===== src/rtl/display_scanner.sv =====
// Multiplexes a 16-bit hex value onto a shared nibble bus with one-hot digit enables.
// Value changes take effect only at frame boundaries. Digits can be blanked between slots.
module display_scanner #(
  parameter int unsigned DWELL = 4,
  parameter int unsigned GAP   = 1,
  parameter int unsigned CNT_W = 16
) (
  input  logic        Clk,
  input  logic        Reset,
  input  logic [15:0] Value,
  input  logic        Load,
  input  logic        Enable,
  input  logic        LzEn,
  output logic        Out0,
  output logic        Out1,
  output logic        Out2,
  output logic        Out3,
  output logic [3:0]  DigitEn,
  output logic        FrameDone
);

  localparam logic [1:0] StIdle = 2'd0;
  localparam logic [1:0] StShow = 2'd1;
  localparam logic [1:0] StGap  = 2'd2;

  localparam logic [CNT_W-1:0] DwellLast = CNT_W'(DWELL - 1);
  localparam logic [CNT_W-1:0] GapLast   = (GAP == 0) ? '0 : CNT_W'(GAP - 1);

  logic [1:0]       state_q, state_d;
  logic [1:0]       digit_q, digit_d;
  logic [CNT_W-1:0] cnt_q, cnt_d;
  logic [15:0]      active_q, active_d;
  logic [15:0]      pending_q, pending_d;
  logic             flag_q, flag_d;
  logic [3:0]       nibble_q, nibble_d;
  logic [3:0]       digit_en_q, digit_en_d;
  logic             frame_done_q;
  logic             wrap;
  logic             commit;
  logic [3:0]       lz_blank;

  always_comb begin
    state_d = state_q;
    digit_d = digit_q;
    cnt_d   = cnt_q;
    wrap    = 1'b0;
    if (!Enable) begin
      state_d = StIdle;
      digit_d = '0;
      cnt_d   = '0;
    end else begin
      unique case (state_q)
        StIdle: begin
          state_d = StShow;
          digit_d = '0;
          cnt_d   = '0;
        end
        StShow: begin
          if (cnt_q == DwellLast) begin
            cnt_d = '0;
            if (GAP == 0) begin
              digit_d = digit_q + 2'd1;
              wrap    = (digit_q == 2'd3);
            end else begin
              state_d = StGap;
            end
          end else begin
            cnt_d = cnt_q + CNT_W'(1);
          end
        end
        StGap: begin
          if (cnt_q == GapLast) begin
            state_d = StShow;
            cnt_d   = '0;
            digit_d = digit_q + 2'd1;
            wrap    = (digit_q == 2'd3);
          end else begin
            cnt_d = cnt_q + CNT_W'(1);
          end
        end
        default: state_d = StIdle;
      endcase
    end
  end

  // A Load on a commit edge lands in pending and stays flagged for the next commit.
  always_comb begin
    commit    = (state_q == StIdle) || wrap;
    pending_d = Load ? Value : pending_q;
    flag_d    = Load | (flag_q & ~commit);
    active_d  = (commit && flag_q) ? pending_q : active_q;
  end

  // Outputs are registered, so they are derived from the post-edge state and value.
  always_comb begin
    lz_blank[0] = 1'b0;
    lz_blank[1] = LzEn & ~|active_d[15:4];
    lz_blank[2] = LzEn & ~|active_d[15:8];
    lz_blank[3] = LzEn & ~|active_d[15:12];
    nibble_d    = nibble_q;
    digit_en_d  = '0;
    if (state_d == StShow) begin
      nibble_d = 4'(active_d >> {digit_d, 2'b00});
      if (!lz_blank[digit_d]) begin
        digit_en_d = 4'b0001 << digit_d;
      end
    end
  end

  always_ff @(posedge Clk or posedge Reset) begin
    if (Reset) begin
      state_q      <= StIdle;
      digit_q      <= '0;
      cnt_q        <= '0;
      active_q     <= '0;
      pending_q    <= '0;
      flag_q       <= 1'b0;
      nibble_q     <= '0;
      digit_en_q   <= '0;
      frame_done_q <= 1'b0;
    end else begin
      state_q      <= state_d;
      digit_q      <= digit_d;
      cnt_q        <= cnt_d;
      active_q     <= active_d;
      pending_q    <= pending_d;
      flag_q       <= flag_d;
      nibble_q     <= nibble_d;
      digit_en_q   <= digit_en_d;
      frame_done_q <= wrap;
    end
  end

  assign Out0      = nibble_q[3];
  assign Out1      = nibble_q[2];
  assign Out2      = nibble_q[1];
  assign Out3      = nibble_q[0];
  assign DigitEn   = digit_en_q;
  assign FrameDone = frame_done_q;

endmodule


===== config.mk =====
export PLATFORM = ihp-sg13g2
export DESIGN_NAME = display_scanner
export DESIGN_NICKNAME = d
export VERILOG_FILES = /design/src/rtl/display_scanner.sv
export SDC_FILE = /design/constraint.sdc
export NUM_CORES = 1
export LEC_CHECK = 0
export ABC_AREA = 1
export BUFFER_PORTS_ARGS = -buffer_cell sg13g2_buf_2
export CAP_MARGIN = 40
export CORE_MARGIN = 20
export CORE_UTILIZATION = 50
export CTS_BUF_LIST = sg13g2_buf_8
export CTS_CLUSTER_SIZE = 4
export DETAILED_ROUTE_END_ITERATION = 10
export PLACE_DENSITY_LB_ADDON = 0.1
export SETUP_SLACK_MARGIN = 0.4
export SLEW_MARGIN = 10
export SYNTH_ARGS = -nofsm -noshare
export SYNTH_HDL_FRONTEND = slang
export SYNTH_SLANG_ARGS = --single-unit

===== constraint.sdc =====
create_clock -name Clk -period 2.5 [get_ports Clk]
set_input_delay 0.625 -clock Clk [delete_from_list [all_inputs] [get_ports Clk]]
set_output_delay 0.625 -clock Clk [all_outputs]
set_load 0.05 [all_outputs]

===== ihp-sg13g2_excerpts/config.mk =====
# Some lines of ihp-sg13g2/config.mk
# A value set with ?= is a default, which the design's own settings replace.
export DONT_USE_CELLS += \
sg13g2_lgcp_1 \
sg13g2_sighold \
sg13g2_slgcp_1 \
sg13g2_dfrbp_2
export IO_PLACER_V ?= Metal2
export IO_PLACER_H ?= Metal3
export CORE_MARGIN ?= 17.5
export PLACE_DENSITY ?= 0.65
export MIN_ROUTING_LAYER    ?= Metal2
export MAX_ROUTING_LAYER    ?= Metal5

===== ihp-sg13g2_excerpts/tech.lef =====
# Some lines of ihp-sg13g2/lef/sg13g2_tech.lef
LAYER Metal1
  TYPE ROUTING ;
  DIRECTION HORIZONTAL ;
  PITCH 0.42 ;
  WIDTH 0.16 ;
END Metal1
LAYER Metal2
  TYPE ROUTING ;
  DIRECTION VERTICAL ;
  PITCH 0.48 ;
  WIDTH 0.20 ;
END Metal2
LAYER Metal3
  TYPE ROUTING ;
  DIRECTION HORIZONTAL ;
  PITCH 0.42 ;
  WIDTH 0.20 ;
END Metal3
LAYER Metal4
  TYPE ROUTING ;
  DIRECTION VERTICAL ;
  PITCH 0.48 ;
  WIDTH 0.20 ;
END Metal4
LAYER Metal5
  TYPE ROUTING ;
  DIRECTION HORIZONTAL ;
  PITCH 0.42 ;
  WIDTH 0.20 ;
END Metal5
# Some lines of ihp-sg13g2/lef/sg13g2_stdcell.lef
SITE CoreSite
  CLASS CORE ;
  SIZE 0.48 BY 3.78 ;
END CoreSite

===== ihp-sg13g2_excerpts/setRC.tcl =====
# Some lines of ihp-sg13g2/setRC.tcl
# kohm/um and pF/um, for estimates until the routed wires are extracted.
set_layer_rc -layer Metal2 -resistance 2.53519E-03 -capacitance 1.69121E-04
set_layer_rc -layer Metal3 -resistance 1.54329E-03 -capacitance 1.82832E-04
set_layer_rc -layer Metal4 -resistance 6.31424E-04 -capacitance 1.66454E-04
set_layer_rc -layer Metal5 -resistance 6.84051E-04 -capacitance 8.57431E-05
set_wire_rc -signal -resistance 2.07259E-03 -capacitance 1.73072E-04
set_wire_rc -clock -resistance 2.48603E-03 -capacitance 1.44812E-04

===== ihp-sg13g2_excerpts/cells.lib =====
/* An excerpt, not the whole library; the values are those that the flow read. It holds, for a
   selection of cell families, the type with the most instances after synthesis of the first run.
   Some cells of the worst setup path after layout of the first run are included. Delay tables are
   given for some arcs of that path, cut to the rows and columns near its slews and loads. Where
   several tables fit an arc's edges, the slowest sets its delay; tables that set no delay on this
   path are left out. Everything else is left out. */
/* ihp-sg13g2/lib/sg13g2_stdcell_typ_1p20V_25C.lib */
library (sg13g2_stdcell_typ_1p20V_25C) {
  delay_model : table_lookup;
  capacitive_load_unit (1,pf);
  leakage_power_unit : "1pW";
  time_unit : "1ns";
  voltage_unit : "1V";
  input_threshold_pct_fall : 50;
  input_threshold_pct_rise : 50;
  nom_temperature : 25;
  nom_voltage : 1.2;
  output_threshold_pct_fall : 50;
  output_threshold_pct_rise : 50;
  slew_lower_threshold_pct_fall : 20;
  slew_lower_threshold_pct_rise : 20;
  slew_upper_threshold_pct_fall : 80;
  slew_upper_threshold_pct_rise : 80;
  operating_conditions (sg13g2_stdcell_typ_1p20V_25C) {
    process : 1;
    temperature : 25;
    voltage : 1.2;
  }
  lu_table_template (TIMING_DELAY_7x7ds1) {
    variable_1 : input_net_transition;
    variable_2 : total_output_net_capacitance;
  }
  cell (sg13g2_buf_2) {
    area : 9.072;
    pin (X) {
      direction : "output";
      function : "A";
      max_capacitance : 0.6;
      timing () {
        related_pin : "A";
        timing_sense : positive_unate;
        timing_type : combinational;
        cell_fall (TIMING_DELAY_7x7ds1) {
          index_1 ("0.0186, 0.0966, 0.174");
          index_2 ("0.001, 0.0468");
          values ( \
            "0.0610477, 0.122568", \
            "0.0973287, 0.160149", \
            "0.121182, 0.185907" \
          );
        }
      }
    }
    pin (A) {
      direction : "input";
      capacitance : 0.00261926;
    }
  }
  cell (sg13g2_dfrbpq_1) {
    area : 48.9888;
    cell_leakage_power : 510.516;
    pin (Q) {
      direction : "output";
      function : "IQ";
      max_capacitance : 0.3;
      timing () {
        related_pin : "CLK";
        timing_sense : non_unate;
        timing_type : rising_edge;
        cell_fall (TIMING_DELAY_7x7ds1) {
          index_1 ("0.0186, 0.0966");
          index_2 ("0.0234, 0.039, 0.0648");
          values ( \
            "0.209118, 0.243731, 0.300859", \
            "0.246853, 0.281603, 0.338701" \
          );
        }
      }
    }
    pin (CLK) {
      direction : "input";
      capacitance : 0.00276968;
    }
    pin (D) {
      direction : "input";
      capacitance : 0.00141962;
    }
    pin (RESET_B) {
      direction : "input";
      capacitance : 0.00508666;
    }
    ff (IQ,IQN) {
      clear : "RESET_B'";
      clocked_on : "CLK";
      next_state : "D";
    }
  }
  cell (sg13g2_inv_1) {
    area : 5.4432;
    cell_leakage_power : 63.0032;
    pin (Y) {
      direction : "output";
      function : "!(A)";
      max_capacitance : 0.3;
    }
    pin (A) {
      direction : "input";
      capacitance : 0.00286745;
    }
  }
  cell (sg13g2_nand2_1) {
    area : 7.2576;
    cell_leakage_power : 81.2456;
    pin (Y) {
      direction : "output";
      function : "!(A*B)";
      max_capacitance : 0.3;
    }
    pin (A) {
      direction : "input";
      capacitance : 0.00288593;
    }
    pin (B) {
      direction : "input";
      capacitance : 0.00297812;
    }
  }
  cell (sg13g2_nand3_1) {
    area : 9.072;
    pin (Y) {
      direction : "output";
      function : "!(A*B*C)";
      max_capacitance : 0.3;
      timing () {
        related_pin : "A";
        timing_sense : negative_unate;
        timing_type : combinational;
        cell_fall (TIMING_DELAY_7x7ds1) {
          index_1 ("0.0186, 0.0966, 0.174");
          index_2 ("0.001, 0.0234");
          values ( \
            "0.0439296, 0.180243", \
            "0.0694206, 0.217081", \
            "0.0856332, 0.252329" \
          );
        }
      }
      timing () {
        related_pin : "C";
        timing_sense : negative_unate;
        timing_type : combinational;
        cell_fall (TIMING_DELAY_7x7ds1) {
          index_1 ("0.0966, 0.174, 0.3294");
          index_2 ("0.001, 0.0234");
          values ( \
            "0.0828929, 0.223763", \
            "0.099889, 0.250183", \
            "0.123249, 0.295429" \
          );
        }
      }
    }
    pin (A) {
      direction : "input";
      capacitance : 0.00287977;
    }
    pin (B) {
      direction : "input";
      capacitance : 0.00300949;
    }
    pin (C) {
      direction : "input";
      capacitance : 0.00297917;
    }
  }
  cell (sg13g2_nor2_1) {
    area : 7.2576;
    cell_leakage_power : 82.9235;
    pin (Y) {
      direction : "output";
      function : "!(A+B)";
      max_capacitance : 0.3;
    }
    pin (A) {
      direction : "input";
      capacitance : 0.00304068;
    }
    pin (B) {
      direction : "input";
      capacitance : 0.00291906;
    }
  }
  cell (sg13g2_nor2_2) {
    area : 10.8864;
    pin (Y) {
      direction : "output";
      function : "!(A+B)";
      max_capacitance : 0.3;
      timing () {
        related_pin : "B";
        timing_sense : negative_unate;
        timing_type : combinational;
        cell_rise (TIMING_DELAY_7x7ds1) {
          index_1 ("0.0186, 0.0966, 0.174");
          index_2 ("0.001, 0.0234");
          values ( \
            "0.0310609, 0.0993172", \
            "0.0515849, 0.133242", \
            "0.062146, 0.161613" \
          );
        }
      }
    }
    pin (A) {
      direction : "input";
      capacitance : 0.00580332;
    }
    pin (B) {
      direction : "input";
      capacitance : 0.00560432;
    }
  }
  cell (sg13g2_o21ai_1) {
    area : 9.072;
    pin (Y) {
      direction : "output";
      function : "!((A1+A2)*B1)";
      max_capacitance : 0.3;
      timing () {
        related_pin : "B1";
        timing_sense : negative_unate;
        timing_type : combinational;
        when : "(!A1 * A2)";
        cell_fall (TIMING_DELAY_7x7ds1) {
          index_1 ("0.0186, 0.0966");
          index_2 ("0.001, 0.0234, 0.039");
          values ( \
            "0.0305325, 0.125421, 0.189685", \
            "0.0513187, 0.164905, 0.230136" \
          );
        }
      }
    }
    pin (A1) {
      direction : "input";
      capacitance : 0.00337155;
    }
    pin (A2) {
      direction : "input";
      capacitance : 0.0033406;
    }
    pin (B1) {
      direction : "input";
      capacitance : 0.00320963;
    }
  }
}

# Cells and area after synthesis of the first run, for the excerpt's cell types
# synth_cell_usage
cell_type,n,area_um2
dfrbpq_1,62,3037.3
nand2_1,57,413.7
inv_1,53,288.5
nor2_1,35,254.0
nand3_1,24,217.7
o21ai_1,23,208.7
nor2_2,4,43.5
buf_2,1,9.1
types not in the excerpt (13),69,777.9
all cells,328,5250.4

# Cell delays on the worst setup path of the routed design of the first run
# Extracted parasitics: loads include the wires, and delays are computed at the effective capacitance, not at the whole load.
# layout_launch
kind,register to register
launch_clk_at_ns,0.2212
# layout_path_arcs
cell_type,arc,edges,input_wire_delay_ns,input_transition_ns,fanout,load_cap_pF,arc_delay_ns
dfrbpq_1,CLK to Q,rise to fall,0.0000,0.0273,5,0.0239,0.2142
nor2_1,B to Y,fall to rise,0.0002,0.0790,1,0.0035,0.0691
nand2_1,A to Y,rise to fall,0.0000,0.0578,1,0.0083,0.0751
nor2_2,B to Y,fall to rise,0.0001,0.0627,2,0.0072,0.0636
nand3_1,A to Y,rise to fall,0.0000,0.0534,2,0.0095,0.1088
nor3_2,C to Y,fall to rise,0.0001,0.1021,3,0.0134,0.1286
nand3_1,C to Y,rise to fall,0.0001,0.1247,2,0.0104,0.1498
nand2_2,A to Y,fall to rise,0.0002,0.1112,6,0.0261,0.0925
nand2_2,A to Y,rise to fall,0.0002,0.0771,8,0.0338,0.1262
buf_2,A to X,fall to fall,0.0006,0.1169,8,0.0338,0.1487
nand2_1,A to Y,fall to rise,0.0004,0.0654,1,0.0044,0.0468
o21ai_1,B1 to Y,rise to fall,0.0000,0.0363,3,0.0133,0.0896
nor3_1,A to Y,fall to rise,0.0001,0.0949,1,0.0080,0.1644
nand2_1,B to Y,rise to fall,0.0001,0.1354,1,0.0067,0.0958
nor2_2,B to Y,fall to rise,0.0001,0.0605,3,0.0130,0.0825
nor3_1,C to Y,rise to fall,0.0001,0.0746,1,0.0056,0.0544
# layout_path_end
arrival_ns,1.9337
required_time_ns,2.5933
slack_ns,0.6596

==> results of run 1 <==
-- metrics by stage --
stage / util / hold WS [ns] / setup WS (ns)
after floorplan: - / 0.2723 / 0.5796
after global placement: 0.5529 / 0.2868 / 0.5208
after detailed placement: 0.5529 / 0.2890 / 0.4568
after CTS: 0.5939 / 0.2970 / 0.5437
after global routing: 0.5953 / 0.3075 / 0.4447
final: 0.5953 / 0.2907 / 0.6596
-- cell families (layout without fill, tap and decap cells) --
group | count (synthesis) | in the layout
flops | 62 | 62
mux | 6 | 6
buf+inv | 61 | 124
compound gates | 49 | 49
simple gates | 150 | 150
-- area by class of cell --
cell class / instances / share of cell area
clock inverters: 2 / 0.001820
flip-flops and latches: 62 / 0.5077
clock buffers: 17 / 0.06703
repair buffers: 52 / 0.07249
multi-input cells: 205 / 0.3027
inverters: 53 / 0.04823
-- layer usage --
metal | track usage | part of all wire | vias to the layer above
Metal5 | 0 | 0 | -
Metal3 | 0.1095 | 0.51 | 6
Metal1 | - | - | 1228
Metal2 | 0.1350 | 0.49 | 943
Metal4 | 0 | 0.0033 | 0
-- synthesized netlist by cell type (all sizes together) --
master | count | area share
nor2 | 39 | 0.057
and2 | 1 | 0.0017
a21oi | 14 | 0.024
nand2b | 7 | 0.012
nor2b | 1 | 0.0024
and3 | 2 | 0.0048
a22oi | 12 | 0.025
inv | 53 | 0.055
nand3 | 24 | 0.041
nor3 | 14 | 0.027
mux2 | 6 | 0.021
o21ai | 23 | 0.040
buf | 8 | 0.022
dfrbpq | 62 | 0.58
nand2 | 62 | 0.089
-- sequential cells by signal, summed over array words and instances, names as in the netlist, 2 cells and up --
register,count
active_q,16
cnt_q,16
pending_q,16
DigitEn,4
nibble_q,4
digit_q,2
state_q,2
-- critical path: cells and delay by family, from the launching register on --
kind	cells	cell delay, ns
buffers and inverters	1	0.15
flip-flops	1	0.21
AND/OR/NAND/NOR	13	1.26
AO/OA/AOI/OAI	1	0.09
-- power by group through the flow --
stage / Combinational, mW / Clock (mW) / Sequential, mW
final: 0.204 / 0.758 / 1.47
after global routing: 0.229 / 0.806 / 1.48
after CTS: 0.205 / 0.770 / 1.47
after detailed placement: 0.205 / 0 / 1.48
after global placement: 0.202 / 0 / 1.48
after floorplan: 0.124 / 0 / 1.51
-- worst paths after layout --
path | start | end | slack [ns] | cells past startpoint
worst max-delay path | cnt_q[3]$_DFFE_PP0P_ | DigitEn[1]$_DFF_PP0_ | 0.66 | 15
worst min-delay path | pending_q[4]$_DFFE_PP0P_ | pending_q[4]$_DFFE_PP0P_ | 0.29 | 2
worst max register to register | cnt_q[3]$_DFFE_PP0P_ | DigitEn[1]$_DFF_PP0_ | 0.66 | 15
worst min register to register | pending_q[4]$_DFFE_PP0P_ | pending_q[4]$_DFFE_PP0P_ | 0.29 | 2
max in group asynchronous | Reset | pending_q[2]$_DFFE_PP0P_ | 1.27 | 4
min in group asynchronous | Reset | FrameDone$_DFF_PP0_ | 0.72 | 2
==> impl_metrics.tcl, run 1 <==
set metrics [dict create \
    cts_resized 0 \
    synth_mux_area_frac 0.02073 \
    worst_pin_slew_ns 0.3207 \
    start_util 0.5226 \
    wl_metal3_um 4179 \
    critPathMaxStageDelay_ns 0.21 \
    antenna_found_initial 0 \
    maxSlewViolCount 0 \
    firstDrtPassIters 4 \
    clockBufferDepth 2 \
    cp-start-kind "flip-flop" \
    cp_data_arrival_time_ns 1.93 \
    path_class "flip-flop to flip-flop" \
    cp-end-kind "flip-flop" \
    wl_per_cell_um 21.02 \
    cell_internal_pwr_mw 2.015 \
    synthSimpleGateAreaFrac 0.2353 \
    wl_metal4_um 27 \
    cts_setup_buffers 0 \
    drv_fanout 1 \
    n_fill_cell 531 \
    final.setup.tns_ns 0 \
    p_per_area_nw_per_um2 406.5 \
    regArea_um2 3037 \
    critical_path.most_common_cell "nand2_1" \
    ys.warnings.count 1 \
    timing.final.crit_share 0.7361 \
    grt_pass1_wl_um 13450 \
    final_cell_count_no_fill 391 \
    pwr-share-clk 0.312 \
    die_h_um 142.5 \
    cts_root_buf "buf_8" \
    synthDistinctLibCells 21 \
    die-area_um2 20300 \
    ys_ff_latch 62 \
    dp_hpwl_um 6421 \
    synth_xor_xnor_area_share 0 \
    pin_count 30 \
    area_delta_synth_final_pct 13.93 \
    drc 0 \
    die_w_um 142.5 \
    hold_class "flip-flop to flip-flop" \
    violations "fanout limit" \
    rsz0062_at_grt "no" \
    n_antenna_cell 0 \
    final_common_cell "dfrbpq_1" \
    gp_congestion 0.4916 \
    fmax_ghz 0.5434 \
    cap_viol_max_count 0 \
    switching_share 0.1714 \
    syn_area_per_cell_um2 16.01 \
    wl_metal2_um 4011 \
    netlist_area_um2 5251 \
    htree_levels 4 \
    vias_per_cell 5.568 \
    synth_seq_area_share 0.5785 \
    io_buffers 29 \
    fin_skew_ns 0.004158 \
    hold_buffers 0 \
    final_nets 412 \
    period_needed_ns 1.840 \
    clk_pin_slew_ns 0.03 \
    grt_max_degree 17 \
    required_ns 2.59 \
    layout-drive-gt1-share 0.1535 \
    synth_compound_area_frac 0.08873 \
    path_cells "nor2_1 > nand2_1 > nor2_2 > nand3_1 > nor3_2 > nand3_1 > nand2_2 > nand2_2 > buf_2 > nand2_1 > o21ai_1 > nor3_1 > nand2_1 > nor2_2 > nor3_1" \
    status "finished, violations left" \
    setup_viol 0 \
    core_area_um2 10050 \
    multi_input_area_um2 1811 \
    path_max_fanout 8 \
    final_cell_mix "62 x dfrbpq_1, 57 x nand2_1, 55 x inv_1" \
    peakVddDrop_v 0.002937 \
    wirelength_um 8217 \
    fin_area_um2 5982 \
    hold_viol_final 0 \
    p_leak_nw 288.5 \
    core.rowCount 26 \
    clk_latency_ns 0.22 \
    grt_pass1_vias 2328 \
    maxSlewHeadroom 0.8721 \
    grtUsageTotal 0.06052 \
    nWellTaps 0 \
    seq_power_share 0.605 \
    vias 2177 \
    synth_cells 328 \
    syn-num-nets 349 \
    comb_power_share 0.084 \
    cts_tree "done" \
    dp.cells 370 \
    critical_path.slowest_cell "dfrbpq_1" \
    power.switching_mw 0.4167 \
    drt_iter0_markers 92 \
    numCtsBuffers 17 \
    drtAntennaViolNets 0 \
    cts_sinks 62 \
    placed_area_um2 5556 \
    grt_overflow_total 0 \
    synth_comb_area_leader "simple AND/OR/NAND/NOR gates" \
    p_total_mw 2.432 \
]
Power figures use the tool's default switching activity.
==> run 2, diff against run 1 <==
- clock period: 2.5 -> 1.7 ns (I/O delays scaled with it)
==> run 2 against run 1 <==
  * The flow still finishes with violations (fanout limit)
  * Combinational power increased by 85%
  * First-iteration DRC count increased by 50%
  * Cell count increased by 13%
  * Non-clock buffer count rose by 36
  * Final area is 12% higher
  * Clock-buffer cell count stayed put
  * Hold slack gained 0.0040 ns
  * Routed wire length increased by 12%
  * Critical path type unchanged
  * Largest cell class unchanged
  * Largest power group unchanged
==> impl_metrics.tcl, run 2 (synthesized netlist as in run 1, its figures left out) <==
set metrics [dict create \
    utilization 0.6647 \
    dp.cells 381 \
    wl_metal3_um 4492 \
    fin_skew_ns 0.005843 \
    cts_tree "done" \
    final_cell_count_no_fill 440 \
    p_total_mw 3.726 \
    dp_hpwl_um 6597 \
    path_class "flip-flop to flip-flop" \
    antenna_found_initial 0 \
    maxSlewViolCount 0 \
    final_common_cell "inv_1" \
    period_needed_ns 1.586 \
    die-area_um2 20300 \
    drc 0 \
    grt_pass1_vias 2517 \
    drt_iter0_markers 138 \
    placed_area_um2 5692 \
    rsz0062_at_grt "yes" \
    p_leak_nw 254.2 \
    start_util 0.5226 \
    peakVddDrop_v 0.005186 \
    clk_latency_ns 0.23 \
    top_layer "Metal4" \
    core.rowCount 26 \
    timing.final.crit_share 0.9331 \
    grt_max_degree 17 \
    io_buffers 29 \
    p_per_area_nw_per_um2 557.9 \
    grtUsageTotal 0.06451 \
    vias_per_cell 5.582 \
    die_w_um 142.5 \
    layout-drive-gt1-share 0.3295 \
    final_cell_mix "59 x inv_1, 51 x dfrbpq_1, 41 x buf_1" \
    n_antenna_cell 0 \
    cp-end-kind "flip-flop" \
    gp_congestion 0.5010 \
    wirelength_um 9202 \
    fin_area_um2 6679 \
    fin_ws_ns 0.1137 \
    die_h_um 142.5 \
    cp-start-kind "flip-flop" \
    cts_sinks 62 \
    pin_count 30 \
    required_ns 1.81 \
    htree_levels 4 \
    path_max_fanout 7 \
    whs_ns 0.2948 \
    firstDrtPassIters 4 \
    wl_per_cell_um 20.91 \
    worst_pin_slew_ns 0.2325 \
    area_delta_synth_final_pct 27.19 \
    numCtsBuffers 17 \
    core_area_um2 10050 \
    wl_metal2_um 4625 \
    hold_class "flip-flop to flip-flop" \
    drtAntennaViolNets 0 \
    nWellTaps 0 \
    vias 2456 \
    status "finished, violations left" \
    violations "fanout limit" \
    hold_viol_final 0 \
    clk_pin_slew_ns 0.03 \
    final_nets 448 \
    setup_viol 0 \
    maxSlewHeadroom 0.9073 \
    cap_viol_max_count 0 \
    n_fill_cell 506 \
    dp_slack_ns 0.03366 \
    final.setup.tns_ns 0 \
    grt_pass1_wl_um 14460 \
    drv_fanout 1 \
    hold_buffers 0 \
    reg_top3 "active_q: 16 flops, cnt_q: 16 flops, pending_q: 16 flops" \
    wl_metal4_um 84 \
    fmax_ghz 0.6304 \
    clockBufferDepth 2 \
    cp_data_arrival_time_ns 1.69 \
    grt_overflow_total 0 \
    cts_root_buf "buf_8" \
]
-- run 2: cell types whose count changed in the layout (fill, tap and decap cells not counted), sizes merged --
cell / change
inv: +13
buf: +36
-- run 2: area by class of cell --
class / count / area, µm² / area share
multi-input cells: 205 / 2012 / 0.3013
flip-flops and latches: 62 / 3057 / 0.4578
clock buffers: 17 / 401.0 / 0.06004
clock inverters: 15 / 81.65 / 0.01222
repair buffers: 88 / 821.9 / 0.1231
inverters: 53 / 304.8 / 0.04564
-- run 2: worst paths after layout --
check / startpoint / end / slack, ns / cells past startpoint
worst max-delay path: cnt_q[14]$_DFFE_PP0P_ / DigitEn[3]$_DFF_PP0_ / 0.11 / 16
worst min-delay path: pending_q[1]$_DFFE_PP0P_ / pending_q[1]$_DFFE_PP0P_ / 0.29 / 2
worst max register to register: cnt_q[14]$_DFFE_PP0P_ / DigitEn[3]$_DFF_PP0_ / 0.11 / 16
max in group asynchronous: Reset / DigitEn[1]$_DFF_PP0_ / 0.78 / 4
min in group asynchronous: Reset / pending_q[10]$_DFFE_PP0P_ / 0.44 / 2
worst min register to register: pending_q[1]$_DFFE_PP0P_ / pending_q[1]$_DFFE_PP0P_ / 0.29 / 2
-- run 2: per-layer routing --
layer / GRT usage / up-vias
Metal1: - / 1316
Metal4: 0 / 0
Metal5: 0 / -
Metal3: 0.1159 / 24
Metal2: 0.1451 / 1116
-- run 2: timing repair --
item	CTS	global route
setup buffers	11	16
cloned	0	0
pin swaps	9	28
resized for setup	24	54
setup endpoints to repair	27	35
-- run 2: worst max-delay path: stages, from the launching register on --
cell and delay [ns]:
dfrbpq_2 0.20, nor2_2 0.05, nand2_1 0.08, nor2_2 0.07
nand3_1 0.11, nor3_2 0.10, nand3_1 0.12, nand2_2 0.07
nand2_2 0.09, buf_8 0.11, buf_8 0.07, nand2_2 0.04
nand3_1 0.09, nor3_2 0.11, nor2_2 0.05, nor2_2 0.07
nor3_1 0.04
-- run 2: power by group --
part           switching (mW)  internal (mW)
registers              0.0338           2.13
clock network           0.431          0.752
logic                   0.225          0.152
total                   0.689           3.04
==> run 3, diff against run 2 <==
- BUFFER_PORTS_ARGS: -buffer_cell sg13g2_buf_2 -> -buffer_cell sg13g2_buf_4
- CORE_ASPECT_RATIO: not set -> 0.8
- CTS_CLUSTER_SIZE: 4 -> 6
==> run 3 against run 2 <==
  * The flow still finishes with violations (fanout limit)
  * Register-to-register slack got worse by 0.03 ns
  * Sequential share of layout area fell by 1.8 points
  * Global-route usage rose by 0.40 points
  * Sequential power barely moved
  * Clock power barely moved
  * Largest power group unchanged
  * Die area rose by 0.25%
  * Clock skew barely moved
  * Critical path depth did not move
==> impl_metrics.tcl, run 3 (synthesized netlist as in run 1, its figures left out) <==
set metrics [dict create \
    p_leak_nw 233.8 \
    path_class "flip-flop to flip-flop" \
    n_antenna_cell 0 \
    drc 0 \
    p_total_mw 3.738 \
    final_nets 480 \
    final_cell_count_no_fill 471 \
    start_util 0.5287 \
    placed_area_um2 5880 \
    clk_latency_ns 0.23 \
    drv_fanout 1 \
    grt_pass1_wl_um 15420 \
    gp_congestion 0.4936 \
    power.switching_mw 0.6897 \
    hold_class "flip-flop to flip-flop" \
    setup_viol 0 \
    fin_area_um2 6962 \
    drt_iter0_markers 112 \
    wl_per_cell_um 20.84 \
    grt_max_degree 17 \
    utilization 0.7010 \
    wirelength_um 9815 \
    final_common_cell "buf_1" \
    cts_tree "done" \
    drtAntennaViolNets 0 \
    status "finished, violations left" \
    clockBufferDepth 2 \
    seq_power_share 0.580 \
    final.setup.tns_ns 0 \
    cp-start-kind "flip-flop" \
    reg_top3 "active_q: 16 flops, cnt_q: 16 flops, pending_q: 16 flops" \
    grtUsageTotal 0.06846 \
    required_ns 1.81 \
    maxSlewHeadroom 0.9042 \
    pwr-share-clk 0.317 \
    path_max_fanout 5 \
    worst_pin_slew_ns 0.2402 \
    dp_hpwl_um 6833 \
    grt_overflow_total 0 \
    firstDrtPassIters 4 \
    die_h_um 131.7 \
    final_cell_mix "70 x buf_1, 61 x inv_1, 49 x dfrbpq_1" \
    cts_sinks 62 \
    io_buffers 29 \
    switching_share 0.1845 \
    grt_pass1_vias 2638 \
    core.rowCount 23 \
    die-area_um2 20350 \
    timing.final.crit_share 0.9505 \
    cell_internal_pwr_mw 3.048 \
    maxSlewViolCount 0 \
    nWellTaps 0 \
    antenna_found_initial 0 \
    cp-end-kind "flip-flop" \
    area_delta_synth_final_pct 32.58 \
    cp_data_arrival_time_ns 1.72 \
    hold_buffers 0 \
    rsz0062_at_grt "yes" \
    whs_ns 0.2962 \
    fin_ws_ns 0.08420 \
    violations "fanout limit" \
    cap_viol_max_count 0 \
    fmax_ghz 0.6189 \
    comb_power_share 0.104 \
    dp.cells 389 \
    clk_pin_slew_ns 0.03 \
    p_per_area_nw_per_um2 536.9 \
    numCtsBuffers 17 \
    period_needed_ns 1.616 \
    cts_root_buf "buf_8" \
    vias_per_cell 5.408 \
    hold_viol_final 0 \
    fin_skew_ns 0.005871 \
    pin_count 30 \
    core_area_um2 9932 \
    die_w_um 154.6 \
    vias 2547 \
    layout-drive-gt1-share 0.2803 \
    dp_slack_ns -0.02916 \
    htree_levels 4 \
    peakVddDrop_v 0.009787 \
]
==> run 3: layout make-up <==
class,instances,area [µm²]
clock buffer,17,401.0
clock inverter,14,76.20
inverter,53,299.4
sequential,62,3061
fill,465,2970
timing repair buffer,120,1174
multi-input combinational,205,1950
==> run 3: critical path: stages (launching register included) <==
cell	delay (ns)
dfrbpq_1	0.20
nor2_2	0.08
nand2_2	0.06
nor2b_2	0.06
nand3_1	0.11
nor3_2	0.11
nand3_1	0.12
nand2_2	0.08
nand2_2	0.08
buf_8	0.10
buf_1	0.08
nand2_2	0.04
nand3_1	0.10
nor3_2	0.13
nor2_2	0.05
nor2_2	0.07
nor3_1	0.04
==> run 3: per-layer routing <==
metal   track usage  routed length (µm)  vias to the layer above
Metal5            0                   3                        -
Metal4    0.0008995                 252                        4
Metal3       0.1274                4859                       41
Metal2       0.1473                4699                     1123
Metal1            -                   -                     1379
==> run 3: final timing paths <==
| check | cells after the start | end | from | slack, ns |
|---|---|---|---|---|
| worst max-delay path | 16 | DigitEn[2]$_DFF_PP0_ | cnt_q[8]$_DFFE_PP0P_ | 0.08 |
| worst min-delay path | 2 | pending_q[13]$_DFFE_PP0P_ | pending_q[13]$_DFFE_PP0P_ | 0.30 |
| worst max register to register | 16 | DigitEn[2]$_DFF_PP0_ | cnt_q[8]$_DFFE_PP0P_ | 0.08 |
| worst min register to register | 2 | pending_q[13]$_DFFE_PP0P_ | pending_q[13]$_DFFE_PP0P_ | 0.30 |
| max in group asynchronous | 4 | active_q[2]$_DFF_PP0_ | Reset | 0.77 |
| min in group asynchronous | 2 | cnt_q[12]$_DFFE_PP0P_ | Reset | 0.47 |
==> run 3: what timing repair did <==
| item | CTS | global route |
|---|---|---|
| gates resized for setup | 42 | 26 |
| endpoints found under the setup margin | 25 | 35 |
| cloned | 0 | 0 |
| setup buffers | 44 | 7 |
| pin swaps | 21 | 19 |
==> run 3: power groups by stage <==
stage	registers (mW)	logic (mW)	clock network, mW
after global routing	2.17	0.426	1.26
after global placement	2.18	0.339	0
after floorplan	2.21	0.185	0
final	2.17	0.387	1.18
after detailed placement	2.18	0.344	0
after CTS	2.17	0.370	1.20
